<file path="config.mk">
export PLATFORM = asap7
export DESIGN_NAME = cute_key_scheduler
export DESIGN_NICKNAME = d
export VERILOG_FILES = /design/src/rtl/cute_lock_pkg.sv /design/src/rtl/cute_phase_counter.sv /design/src/rtl/cute_key_scheduler.sv
export SDC_FILE = /design/constraint.sdc
export NUM_CORES = 1
export LEC_CHECK = 0
export BUFFER_PORTS_ARGS = -buffer_cell BUFx2_ASAP7_75t_R
export CAP_MARGIN = 15
export CORE_ASPECT_RATIO = 1.1
export CORE_MARGIN = 1
export CORE_UTILIZATION = 40
export CORNER = WC
export CTS_BUF_LIST = BUFx8_ASAP7_75t_R
export DETAILED_ROUTE_END_ITERATION = 6
export PLACE_DENSITY = 0.62
export SETUP_SLACK_MARGIN = 2.0
export SLEW_MARGIN = 15
export SYNTH_ARGS = -nofsm -noshare
export SYNTH_HDL_FRONTEND = slang
export SYNTH_SLANG_ARGS = --single-unit
</file>
<file path="constraint.sdc">
# times in ps, capacitances in fF
create_clock -name clk -period 680 [get_ports clk]
set_input_delay 170 -clock clk [delete_from_list [all_inputs] [get_ports clk]]
set_output_delay 170 -clock clk [all_outputs]
set_load 5 [all_outputs]
</file>
<file path="src/rtl/cute_lock_pkg.sv">
// Shared types and width helpers for the Cute-Lock key scheduler.
`timescale 1ns/1ps
package cute_lock_pkg;

  typedef enum logic [1:0] {
    IDLE  = 2'd0,
    LOAD  = 2'd1,
    ARMED = 2'd2,
    RUN   = 2'd3
  } sched_state_t;

  function automatic int phase_w(input int period);
    return (period > 1) ? $clog2(period) : 1;
  endfunction

  // One code point past the last slot is always representable so bad indices can be flagged.
  function automatic int idx_w(input int num_keys);
    return (num_keys > 0) ? $clog2(num_keys + 1) : 1;
  endfunction

endpackage

</file>
<file path="src/rtl/cute_phase_counter.sv">
// Wrap counter that mirrors the locked FSM's internal counter; updates on the falling edge.
`timescale 1ns/1ps
module cute_phase_counter #(
  parameter int PERIOD = 4,
  parameter int PW     = 2
) (
  input  logic          clk,
  input  logic          rst,
  output logic [PW-1:0] phase,
  output logic          last
);

  logic [PW-1:0] phase_q;
  logic [PW-1:0] phase_d;

  always_comb begin
    last    = (phase_q == PW'(PERIOD - 1));
    phase_d = last ? '0 : phase_q + PW'(1);
  end

  always_ff @(negedge clk or posedge rst) begin
    if (rst) begin
      phase_q <= '0;
    end else begin
      phase_q <= phase_d;
    end
  end

  assign phase = phase_q;

endmodule

</file>
<file path="src/rtl/cute_key_scheduler.sv">
// Time-varying unlock key source for a Cute-Lock locked FSM.
// Optional CUTE_KEY_SCHED_ZEROIZE_EN adds a zeroize input that wipes all key slots.
`timescale 1ns/1ps
module cute_key_scheduler
  import cute_lock_pkg::*;
#(
  parameter int               KEY_W     = 5,
  parameter int               NUM_KEYS  = 2,
  parameter int               PHASE_LEN = 2,
  parameter logic [KEY_W-1:0] DECOY_KEY = '0
) (
  input  logic                                         clk,
  input  logic                                         rst,
`ifdef CUTE_KEY_SCHED_ZEROIZE_EN
  input  logic                                         zeroize,
`endif
  input  logic                                         cfg_valid,
  output logic                                         cfg_ready,
  input  logic [idx_w(NUM_KEYS)-1:0]                   cfg_idx,
  input  logic [KEY_W-1:0]                             cfg_key,
  output logic                                         cfg_err,
  input  logic                                         arm,
  output logic [KEY_W-1:0]                             keyinput,
  output logic                                         running,
  output logic [phase_w(NUM_KEYS*PHASE_LEN)-1:0]       phase
);

  localparam int PERIOD = NUM_KEYS * PHASE_LEN;
  localparam int PW     = phase_w(PERIOD);

  sched_state_t                     state_q, state_d;
  logic [NUM_KEYS-1:0][KEY_W-1:0]   slots_q, slots_d;
  logic [NUM_KEYS-1:0]              mask_q, mask_d;
  logic                             cfg_err_q, cfg_err_d;
  logic                             cfg_ready_q, cfg_ready_d;
  logic                             running_q, running_d;
  logic                             last_phase;
  logic                             wr_acc;
  logic                             idx_ok;

  cute_phase_counter #(
    .PERIOD (PERIOD),
    .PW     (PW)
  ) u_phase (
    .clk   (clk),
    .rst   (rst),
    .phase (phase),
    .last  (last_phase)
  );

  // Writes land before the arm check so a simultaneous write+arm sees the updated mask.
  always_comb begin
    state_d   = state_q;
    slots_d   = slots_q;
    mask_d    = mask_q;
    cfg_err_d = 1'b0;
    wr_acc    = cfg_valid && cfg_ready_q;
    idx_ok    = int'(cfg_idx) < NUM_KEYS;

    for (int i = 0; i < NUM_KEYS; i++) begin
      if (wr_acc && idx_ok && (int'(cfg_idx) == i)) begin
        slots_d[i] = cfg_key;
        mask_d[i]  = 1'b1;
      end
    end
    cfg_err_d = wr_acc && !idx_ok;

    case (state_q)
      IDLE: begin
        if (arm && (&mask_d)) begin
          state_d = ARMED;
        end else if (wr_acc && idx_ok) begin
          state_d = LOAD;
        end
      end
      LOAD: begin
        if (arm && (&mask_d)) begin
          state_d = ARMED;
        end
      end
      ARMED: begin
        if (!arm) begin
          state_d = LOAD;
        end else if (last_phase) begin
          state_d = RUN;
        end
      end
      RUN: begin
        if (!arm) begin
          state_d = IDLE;
        end
      end
      default: state_d = IDLE;
    endcase

`ifdef CUTE_KEY_SCHED_ZEROIZE_EN
    if (zeroize) begin
      slots_d   = '0;
      mask_d    = '0;
      state_d   = IDLE;
      cfg_err_d = 1'b0;
    end
`endif

    cfg_ready_d = (state_d == IDLE) || (state_d == LOAD);
    running_d   = (state_d == RUN);
  end

  always_ff @(negedge clk or posedge rst) begin
    if (rst) begin
      state_q     <= IDLE;
      slots_q     <= '0;
      mask_q      <= '0;
      cfg_err_q   <= 1'b0;
      cfg_ready_q <= 1'b1;
      running_q   <= 1'b0;
    end else begin
      state_q     <= state_d;
      slots_q     <= slots_d;
      mask_q      <= mask_d;
      cfg_err_q   <= cfg_err_d;
      cfg_ready_q <= cfg_ready_d;
      running_q   <= running_d;
    end
  end

  // Selected from current state and phase so the lock sees the right key at the same edge.
  always_comb begin
    keyinput = DECOY_KEY;
    if (state_q == RUN) begin
      for (int i = 0; i < NUM_KEYS; i++) begin
        if ((int'(phase) / PHASE_LEN) == i) begin
          keyinput = slots_q[i];
        end
      end
    end
  end

  assign cfg_ready = cfg_ready_q;
  assign cfg_err   = cfg_err_q;
  assign running   = running_q;

endmodule

</file>
==> out/metrics.yaml, run 1 <==
clocking:
  cts_sinks: 19
  insertion_delay_ps: 91
  cts_tree: "done"
  cts_hold_buf: 0
  path_clk_slew_ps: 14
  cts.path.max_buffers: 2
  h-tree-depth: 1
  cts_made_buffers: 3
  clockRootBuffer: "BUFx8"
floorplanning:
  die_h_um: 8.10
  die_w_um: 7.55
  die_area_um2: 61.2
  coreArea_um2: 32.7
  initial_core_util: 0.414
  io-pin-count: 21
  num_rows: 22
worst_setup_path:
  crit_path_max_fanout: 5
  crit_buf_inv: 2
  crit_start: "u_phase.phase[1]"
  critPathCaptureType: "output pin"
  endpoint: "keyinput[1]"
  cp_top_family: "flip-flops"
  criticalPathCategory: "reg2out"
  required_ps: 510
  reg2reg_from: "u_phase.phase[0]"
  critical_path.most_common_cell: "BUFx6f"
  rr_endpoint: "state_q[0]"
  crit_chain: "BUFx6f > NAND2x1 > OA211x2 > BUFx6f"
  max_stage_delay_ps: 97
  reg2regPathDepth: 7
  critical_path_cell_count: 4
  start_kind: "flop"
  cp_slowest_cell: "DFFASRHQNx1"
  critical_path_arrival_ps: 667
  rrSetupSlack_ps: 336
place:
  placed_area_um2: 18.5
  dp.cells: 191
  port_buffers: 20
  dp_hpwl_um: 172
  gp_congestion: 0.465
  dp_slack_ps: -69.4
layout:
  num_antenna_cells: 0
  fin_util: 0.639
  drive_gt1_frac: 0.434
  fin_cells: 219
  nets: 187
  stdcell_area_um2: 20.9
  syn_to_final_growth_pct: 54.5
global_route:
  track_usage: 0.0502
  grt_max_degree: 20
  gr-total-overflow: 0
  grt_pass1_vias: 1098
  grt_first_pass_wirelength_um: 412
outcome:
  status: "complete, but fails checks"
  violations: "negative setup slack"
power_and_ir_drop:
  ir_worst_vdd_v: 0.00242
  power.leakage_nw: 235
  p_per_area_mw_per_mm2: 3810
  power.total_mw: 0.0797
timing:
  worst_pin_slew_ps: 91.1
  hold_viol: 0
  rsz0062_at_grt: "yes"
  clock_skew_ps: 4.62
  fin_ws_ps: -157
  worst_hold_slack_ps: 86.3
  slew_viol_final: 0
  setup_viol_count_final: 10
  finalSetupTns_ps: -1176
  relSlewSlack: 0.715
run:
  max_cap_viol_count: 0
detailed_routing:
  routed_wl_um: 242
  firstDrtPassIters: 2
  m3_length_um: 119
  ant_nets: 0
  routedWlPerCell_um: 1.11
  wl_m2_um: 85
  vias: 1054
  drc_errors: 0
  m4_length_um: 25
  viasPerCell: 4.81
  dr.first_iter.drc_count: 17
logic_synthesis:
  avgSynthCellArea_um2: 0.147
  synth.distinct_cells: 18
  yosysSeqAreaShare: 0.532
  netlist_area_um2: 13.5
  yosys_register_bits: 19
  yosysWarnings: 1
  syn_inst: 92
worst_hold_path:
  hp-class: "reg2reg"
[sequential cells by signal, summed over array words and instances (netlist names)]
name	count
cfg_ready	1
cfg_err	1
slots_q	10
running	1
mask_q	2
u_phase.phase	2
state_q	2
[placed cells by master, fill, tap and decap left out, drive strengths merged]
master / Yosys / layout
OR3: 1 / 1
AND2: 1 / 1
XOR2: 1 / 1
OAI21: 1 / 1
OA21: 11 / 11
AOI211: 1 / 1
AOI22: 1 / 1
AND3: 3 / 3
INV: 15 / 34
TIEHI: 1 / 19
NOR2: 4 / 4
BUF: 8 / 54
OA211: 6 / 6
OR4: 2 / 2
NAND2: 17 / 17
DFFASRHQN: 19 / 19
[report_power, final]
group / switching (mW) / total (mW) / internal, mW / leakage, nW
Sequential: 0.00183 / 0.0283 / 0.0264 / 50.1
Clock: 0.0151 / 0.0310 / 0.0159 / 17.0
Combinational: 0.00880 / 0.0204 / 0.0114 / 168
[routing by layer]
metal / global-route usage / part of all wire / vias to the layer above
M7: 0 / 0 / -
M6: 0 / 0 / 0
M5: 0.0312 / 0.050 / 0
M4: 0.0247 / 0.10 / 19
M3: 0.0942 / 0.49 / 59
M2: 0.0982 / 0.35 / 542
M1: - / - / 434
[Yosys cell counts]
cell | n | area (µm²)
AND2x2 | 1 | 0.0875
AND3x1 | 3 | 0.262
AOI211x1 | 1 | 0.175
AOI22x1 | 1 | 0.146
BUFx2 | 6 | 0.437
BUFx6f | 2 | 0.292
DFFASRHQNx1 | 19 | 7.20
INVx1 | 14 | 0.612
INVx2 | 1 | 0.0583
NAND2x1 | 17 | 1.49
NOR2x1 | 4 | 0.350
OA211x2 | 6 | 0.700
OA21x2 | 11 | 1.12
OAI21x1 | 1 | 0.117
OR3x1 | 1 | 0.0875
OR4x1 | 2 | 0.204
TIEHIx1 | 1 | 0.0437
XOR2x2 | 1 | 0.160
[worst min-delay path by stage]
stage                                start               end  slack (ps)  depth (start not counted)
after floorplan           u_phase.phase[0]  u_phase.phase[0]          80                          0
after global placement           mask_q[0]         mask_q[0]          84                          1
after detailed placement         mask_q[1]         mask_q[1]          86                          1
after CTS                        mask_q[1]         mask_q[1]          86                          1
after global routing             mask_q[0]         mask_q[0]          89                          1
final                            mask_q[0]         mask_q[0]          86                          1
[what timing repair did]
action | CTS | global route
resized for setup | 24 | 3
setup endpoints to repair | 10 | 10
pin swaps | 4 | 1
cloned | 1 | 0
setup buffers | 2 | 3
[final cells by class]
type                            instances  area, µm²
Clock buffer                            3      0.525
Fill cell                             182       11.8
Multi-Input combinational cell         49       4.90
Tap cell                               44       1.28
Clock inverter                         20      0.875
Tie cell                               19      0.831
Timing Repair Buffer                   51       4.56
Sequential cell                        19       7.20
Inverter                               14      0.744
[cell families after synthesis]
| logic type | synth area share |
|---|---|
| AOI/OAI and AO/OA | 0.167 |
| and+or+nand+nor | 0.183 |
| DFF | 0.532 |
| other | 0.00323 |
| buffers and inverters | 0.103 |
| xor gates and xnor gates | 0.0118 |
(Power assumes the default switching activity.)
==> run 2: changes to the inputs <==
Settings changed: RECOVER_POWER set to 100.
==> run 2 against run 1 <==
  * The flow still finishes with violations (negative setup slack)
  * Total power fell by 0.21%
  * Register-to-register slack got worse by 17 ps
  * Largest cell class unchanged
  * Cell area fell by 0.77%
  * Non-clock buffer count did not move
  * Critical path type unchanged
  * Die area did not move
  * Routed wire length fell by 0.41%
==> out/metrics.yaml, run 2 (synthesized netlist as in run 1, its figures left out) <==
outcome:
  status: "complete, but fails checks"
  violations: "negative setup slack"
clocking:
  h-tree-depth: 1  # unchanged
  clockRootBuffer: "BUFx8"
  cts_tree: "done"
  path_clk_slew_ps: 14  # about the same
  insertion_delay_ps: 91  # about the same
  cts_sinks: 19  # unchanged
  cts_made_buffers: 3  # unchanged
  cts.path.max_buffers: 2  # unchanged
layout:
  stdcell_area_um2: 20.8  # -0.77%
  fin_cells: 219  # unchanged
  largest_register_ff_count: 10  # unchanged
  drive_gt1_frac: 0.434  # unchanged
  fin_util: 0.635  # -0.00490
  layout.cells.most_common_list: "BUFx2, INVx1, DFFASRHQNx1, TIEHIx1, NAND2x1"
  layout_commonest_cell: "BUFx2"
  num_antenna_cells: 0  # unchanged
  regMostFlops: "slots_q"
  syn_to_final_growth_pct: 53.3
  fillers: 182  # unchanged
  nets: 187  # unchanged
floorplanning:
  die_area_um2: 61.2  # unchanged
  initial_core_util: 0.414  # unchanged
  die_h_um: 8.10  # unchanged
  die_w_um: 7.55  # unchanged
  io-pin-count: 21  # unchanged
  coreArea_um2: 32.7  # unchanged
  num_rows: 22  # unchanged
worst_setup_path:
  critPathCaptureType: "output pin"
  crit_path_max_fanout: 5  # unchanged
  start_kind: "flop"
  criticalPathCategory: "reg2out"
  critical_path_arrival_ps: 667  # about the same
  required_ps: 510  # about the same
  rrSetupSlack_ps: 319  # -17 ps
timing:
  worst_pin_slew_ps: 132  # +40.6 ps
  hold_viol: 0  # unchanged
  fin_ws_ps: -157  # -0.0130 ps
  slew_viol_final: 0  # unchanged
  rsz0062_at_grt: "yes"
  setup_viol_count_final: 10  # unchanged
  clock_skew_ps: 4.62  # -0.00394 ps
  relSlewSlack: 0.588  # -0.127
detailed_routing:
  vias: 1054  # unchanged
  viasPerCell: 4.81  # unchanged
  dr.first_iter.drc_count: 17  # unchanged
  firstDrtPassIters: 2  # unchanged
  routed_wl_um: 241  # -0.41%
  drc_errors: 0  # unchanged
  routedWlPerCell_um: 1.10  # -0.41%
  ant_nets: 0  # unchanged
place:
  dp.cells: 191  # unchanged
  port_buffers: 20  # unchanged
  dp_hpwl_um: 172  # unchanged
  gp_congestion: 0.465  # unchanged
  placed_area_um2: 18.5  # unchanged
global_route:
  grt_pass1_vias: 1098  # unchanged
  track_usage: 0.0502  # unchanged
  grt_first_pass_wirelength_um: 412  # unchanged
  grt_max_degree: 20  # unchanged
  gr-total-overflow: 0  # unchanged
power_and_ir_drop:
  power.leakage_nw: 229  # -2.5%
  ir_worst_vdd_v: 0.00242  # -0.18%
  power.total_mw: 0.0795  # -0.21%
  p_per_area_mw_per_mm2: 3830  # +0.56%
run:
  max_cap_viol_count: 0  # unchanged
worst_hold_path:
  hp-class: "reg2reg"
run 2: changes by cell type in the layout (fill, tap and decap cells not counted):
cell | previous run | this run
BUFx2 | 33 | 36
BUFx6f | 10 | 8
BUFx3 | 8 | 7
run 2: critical path, cell delays in order (launching register included):
cell         delay, ps
DFFASRHQNx1         97
BUFx6f              39
NAND2x1             12
OA211x2             55
BUFx6f              33
run 2: through the flow:
step | hold WS (ps) | TNS, ps | setup slack (ps)
after floorplan | 80.3 | -614 | -72.8
after global placement | 84.1 | -1155 | -67.8
final | 87.7 | -1176 | -157
after detailed placement | 85.9 | -1181 | -69.4
after global routing | 89.3 | -1268 | -164
after CTS | 86.4 | -1153 | -156
run 2: final cells by class:
cell class | count | area [µm²] | area share
tie | 19 | 0.831 | 0.0400
clock buffer | 3 | 0.525 | 0.0253
clock inverter | 20 | 0.875 | 0.0421
sequential | 19 | 7.20 | 0.347
tap | 44 | 1.28 | 0.0618
timing repair buffer | 51 | 4.40 | 0.212
multi-input combinational | 49 | 4.90 | 0.236
inverter | 14 | 0.744 | 0.0358
run 2: worst paths after layout:
| kind | start | to | cells past startpoint |
|---|---|---|---|
| min in group asynchronous | rst | u_phase.phase[0] | 3 |
| max in group asynchronous | rst | cfg_ready | 3 |
| worst min-delay path | mask_q[1] | mask_q[1] | 1 |
| worst min register to register | mask_q[1] | mask_q[1] | 1 |
| worst max-delay path | u_phase.phase[1] | keyinput[1] | 4 |
| worst max register to register | cfg_ready | slots_q[7] | 5 |
run 2: report_power, final:
group / leakage (nW) / switching (mW) / internal [mW]
Sequential: 50.1 / 0.00184 / 0.0264
Combinational: 162 / 0.00878 / 0.0112
Clock: 17.0 / 0.0151 / 0.0159
Total: 229 / 0.0257 / 0.0535
run 2: what timing repair did:
action	in CTS	in global routing
gates resized for setup	24	3
setup buffers	2	3
endpoints found under the setup margin	10	10
cloned	1	0
hold buffers	0	0
pin swaps	4	1
run 2: metal layers:
metal / share of wire / vias up / wire length, µm / global-route usage
M7: 0 / - / 0 / 0
M6: 0 / 0 / 0 / 0
M5: 0.050 / 0 / 12 / 0.0312
M4: 0.10 / 19 / 24 / 0.0247
M3: 0.49 / 57 / 119 / 0.0942
M2: 0.35 / 544 / 85 / 0.0982
M1: - / 434 / - / -
==> run 3: changes to the inputs <==
Settings changed: REMOVE_ABC_BUFFERS set to 1.
==> run 3 against run 2 <==
  * The flow still finishes with violations (negative setup slack)
  * Largest power group unchanged
  * Sequential cell count unchanged
  * Largest cell class unchanged
  * Utilization down 0.80 points
  * Via count up 1.1%
  * Routed wire length up 2.9%
  * Highest routed layer unchanged
==> out/metrics.yaml, run 3 (synthesized netlist as in run 1, its figures left out) <==
clocking:
  cts_sinks: 19  # unchanged
  insertion_delay_ps: 90  # about the same
  cts_made_buffers: 3  # unchanged
  cts_hold_buf: 0  # unchanged
  cts.path.max_buffers: 2  # unchanged
  cts_tree: "done"
  path_clk_slew_ps: 15  # about the same
  h-tree-depth: 1  # unchanged
  clockRootBuffer: "BUFx8"
layout:
  regArea_um2: 7.20  # unchanged
  nets: 187  # unchanged
  drive_gt1_frac: 0.423  # -0.0114
  fin_util: 0.627  # -0.00802
  fin_cells: 219  # unchanged
  largest_register_ff_count: 10  # unchanged
  layout_commonest_cell: "BUFx2"
  layout.cells.most_common_list: "BUFx2, INVx1, DFFASRHQNx1, TIEHIx1, NAND2x1"
  regMostFlops: "slots_q"
  stdcell_area_um2: 20.5  # -1.3%
  syn_to_final_growth_pct: 51.3
  num_antenna_cells: 0  # unchanged
  multi_input_area_um2: 4.90  # unchanged
  fillers: 204  # +12%
floorplanning:
  coreArea_um2: 32.7  # unchanged
  die_area_um2: 61.2  # unchanged
  io-pin-count: 21  # unchanged
  initial_core_util: 0.414  # unchanged
  die_w_um: 7.55  # unchanged
  die_h_um: 8.10  # unchanged
  num_rows: 22  # unchanged
power_and_ir_drop:
  switching_share: 0.322  # -0.00163
  power.leakage_nw: 218  # -4.7%
  ir_worst_vdd_v: 0.00245  # +1.3%
  power.total_mw: 0.0793  # -0.19%
  p_int_mw: 0.0536  # about the same
  switchingPower_mw: 0.0256  # -0.69%
  p_seq_frac: 0.356  # about the same
  p_per_area_mw_per_mm2: 3870  # +1.1%
  pwr-share-clk: 0.389  # about the same
  combPwrFrac: 0.255  # about the same
worst_setup_path:
  start_kind: "flop"
  rrSetupSlack_ps: 324  # +5 ps
  crit_start: "u_phase.phase[1]"
  critPathCaptureType: "output pin"
  criticalPathCategory: "reg2out"
  required_ps: 510  # about the same
  crit_path_max_fanout: 7  # +2
  critical_path_arrival_ps: 663  # -4 ps
  reg2reg_from: "cfg_ready"
worst_hold_path:
  min_from: "mask_q[1]"
  hp-class: "reg2reg"
place:
  dp_slack_ps: -69.2  # +0.191 ps
  dp_hpwl_um: 187  # +8.7%
  port_buffers: 20  # unchanged
  gp_congestion: 0.475  # +2.1%
  dp.cells: 195  # +2.1%
  placed_area_um2: 18.6  # +0.63%
timing:
  clock_skew_ps: 4.02  # -0.595 ps
  worst_hold_slack_ps: 87.1  # -0.571 ps
  fin_ws_ps: -153  # +4.08 ps
  setup_viol_count_final: 10  # unchanged
  worst_pin_slew_ps: 70.4  # -61.3 ps
  slew_viol_final: 0  # unchanged
  relSlewSlack: 0.780  # +0.191
  finalSetupTns_ps: -1104  # +72.0 ps
  hold_viol: 0  # unchanged
  rsz0062_at_grt: "yes"
global_route:
  grt_pass1_vias: 1089  # -0.82%
  track_usage: 0.0542  # +0.00397
  gr-total-overflow: 0  # unchanged
  grt_first_pass_wirelength_um: 425  # +3.2%
  grt_max_degree: 11  # -45%
outcome:
  status: "complete, but fails checks"
  violations: "negative setup slack"
detailed_routing:
  firstDrtPassIters: 2  # unchanged
  dr.first_iter.drc_count: 14  # -3
  drc_errors: 0  # unchanged
  ant_nets: 0  # unchanged
  routed_wl_um: 248  # +2.9%
  viasPerCell: 4.87  # +1.1%
  routedWlPerCell_um: 1.13  # +2.9%
  vias: 1066  # +1.1%
run:
  max_cap_viol_count: 0  # unchanged
run 3: final timing paths:
path	cells past startpoint	to
max	4	keyinput[2]
min	1	mask_q[1]
max reg2reg	5	slots_q[3]
min reg2reg	1	mask_q[1]
max in group asynchronous	3	cfg_ready
min in group asynchronous	3	slots_q[3]
run 3: worst max-delay path: stages (launching register included):
cell	delay, ps
DFFASRHQNx1	85
BUFx3	43
NAND2x1	14
OA211x2	56
BUFx6f	33
run 3: what timing repair did:
action / CTS / global route
setup endpoints to repair: 10 / 10
setup buffers: 1 / 1
pin swaps: 8 / 0
resized for setup: 24 / 0
run 3: layout make-up:
cell class | count | area share
flip-flops and latches | 19 | 0.351
multi-input cells | 49 | 0.239
repair buffers | 51 | 0.208
well taps | 44 | 0.0626
clock inverters | 20 | 0.0427
tie cells | 19 | 0.0405
inverters | 14 | 0.0306
clock buffers | 3 | 0.0256
run 3: per-layer routing:
metal  routed length [µm]  share of wire  vias up  GRT usage
M1                      -              -      434          -
M2                     78           0.31      546     0.0970
M3                    120           0.48       64     0.0997
M4                     28           0.11       22     0.0314
M5                     20          0.081        0     0.0414
M6                      0              0        0          0
M7                      0              0        -          0
run 3: power by group through the flow:
stage                     clock network [mW]  logic (mW)  registers [mW]
after floorplan                      0.00508      0.0113          0.0290
after global placement               0.00508      0.0186          0.0285
after detailed placement             0.00508      0.0188          0.0285
after CTS                             0.0313      0.0205          0.0283
after global routing                  0.0332      0.0213          0.0284
final                                 0.0309      0.0202          0.0282
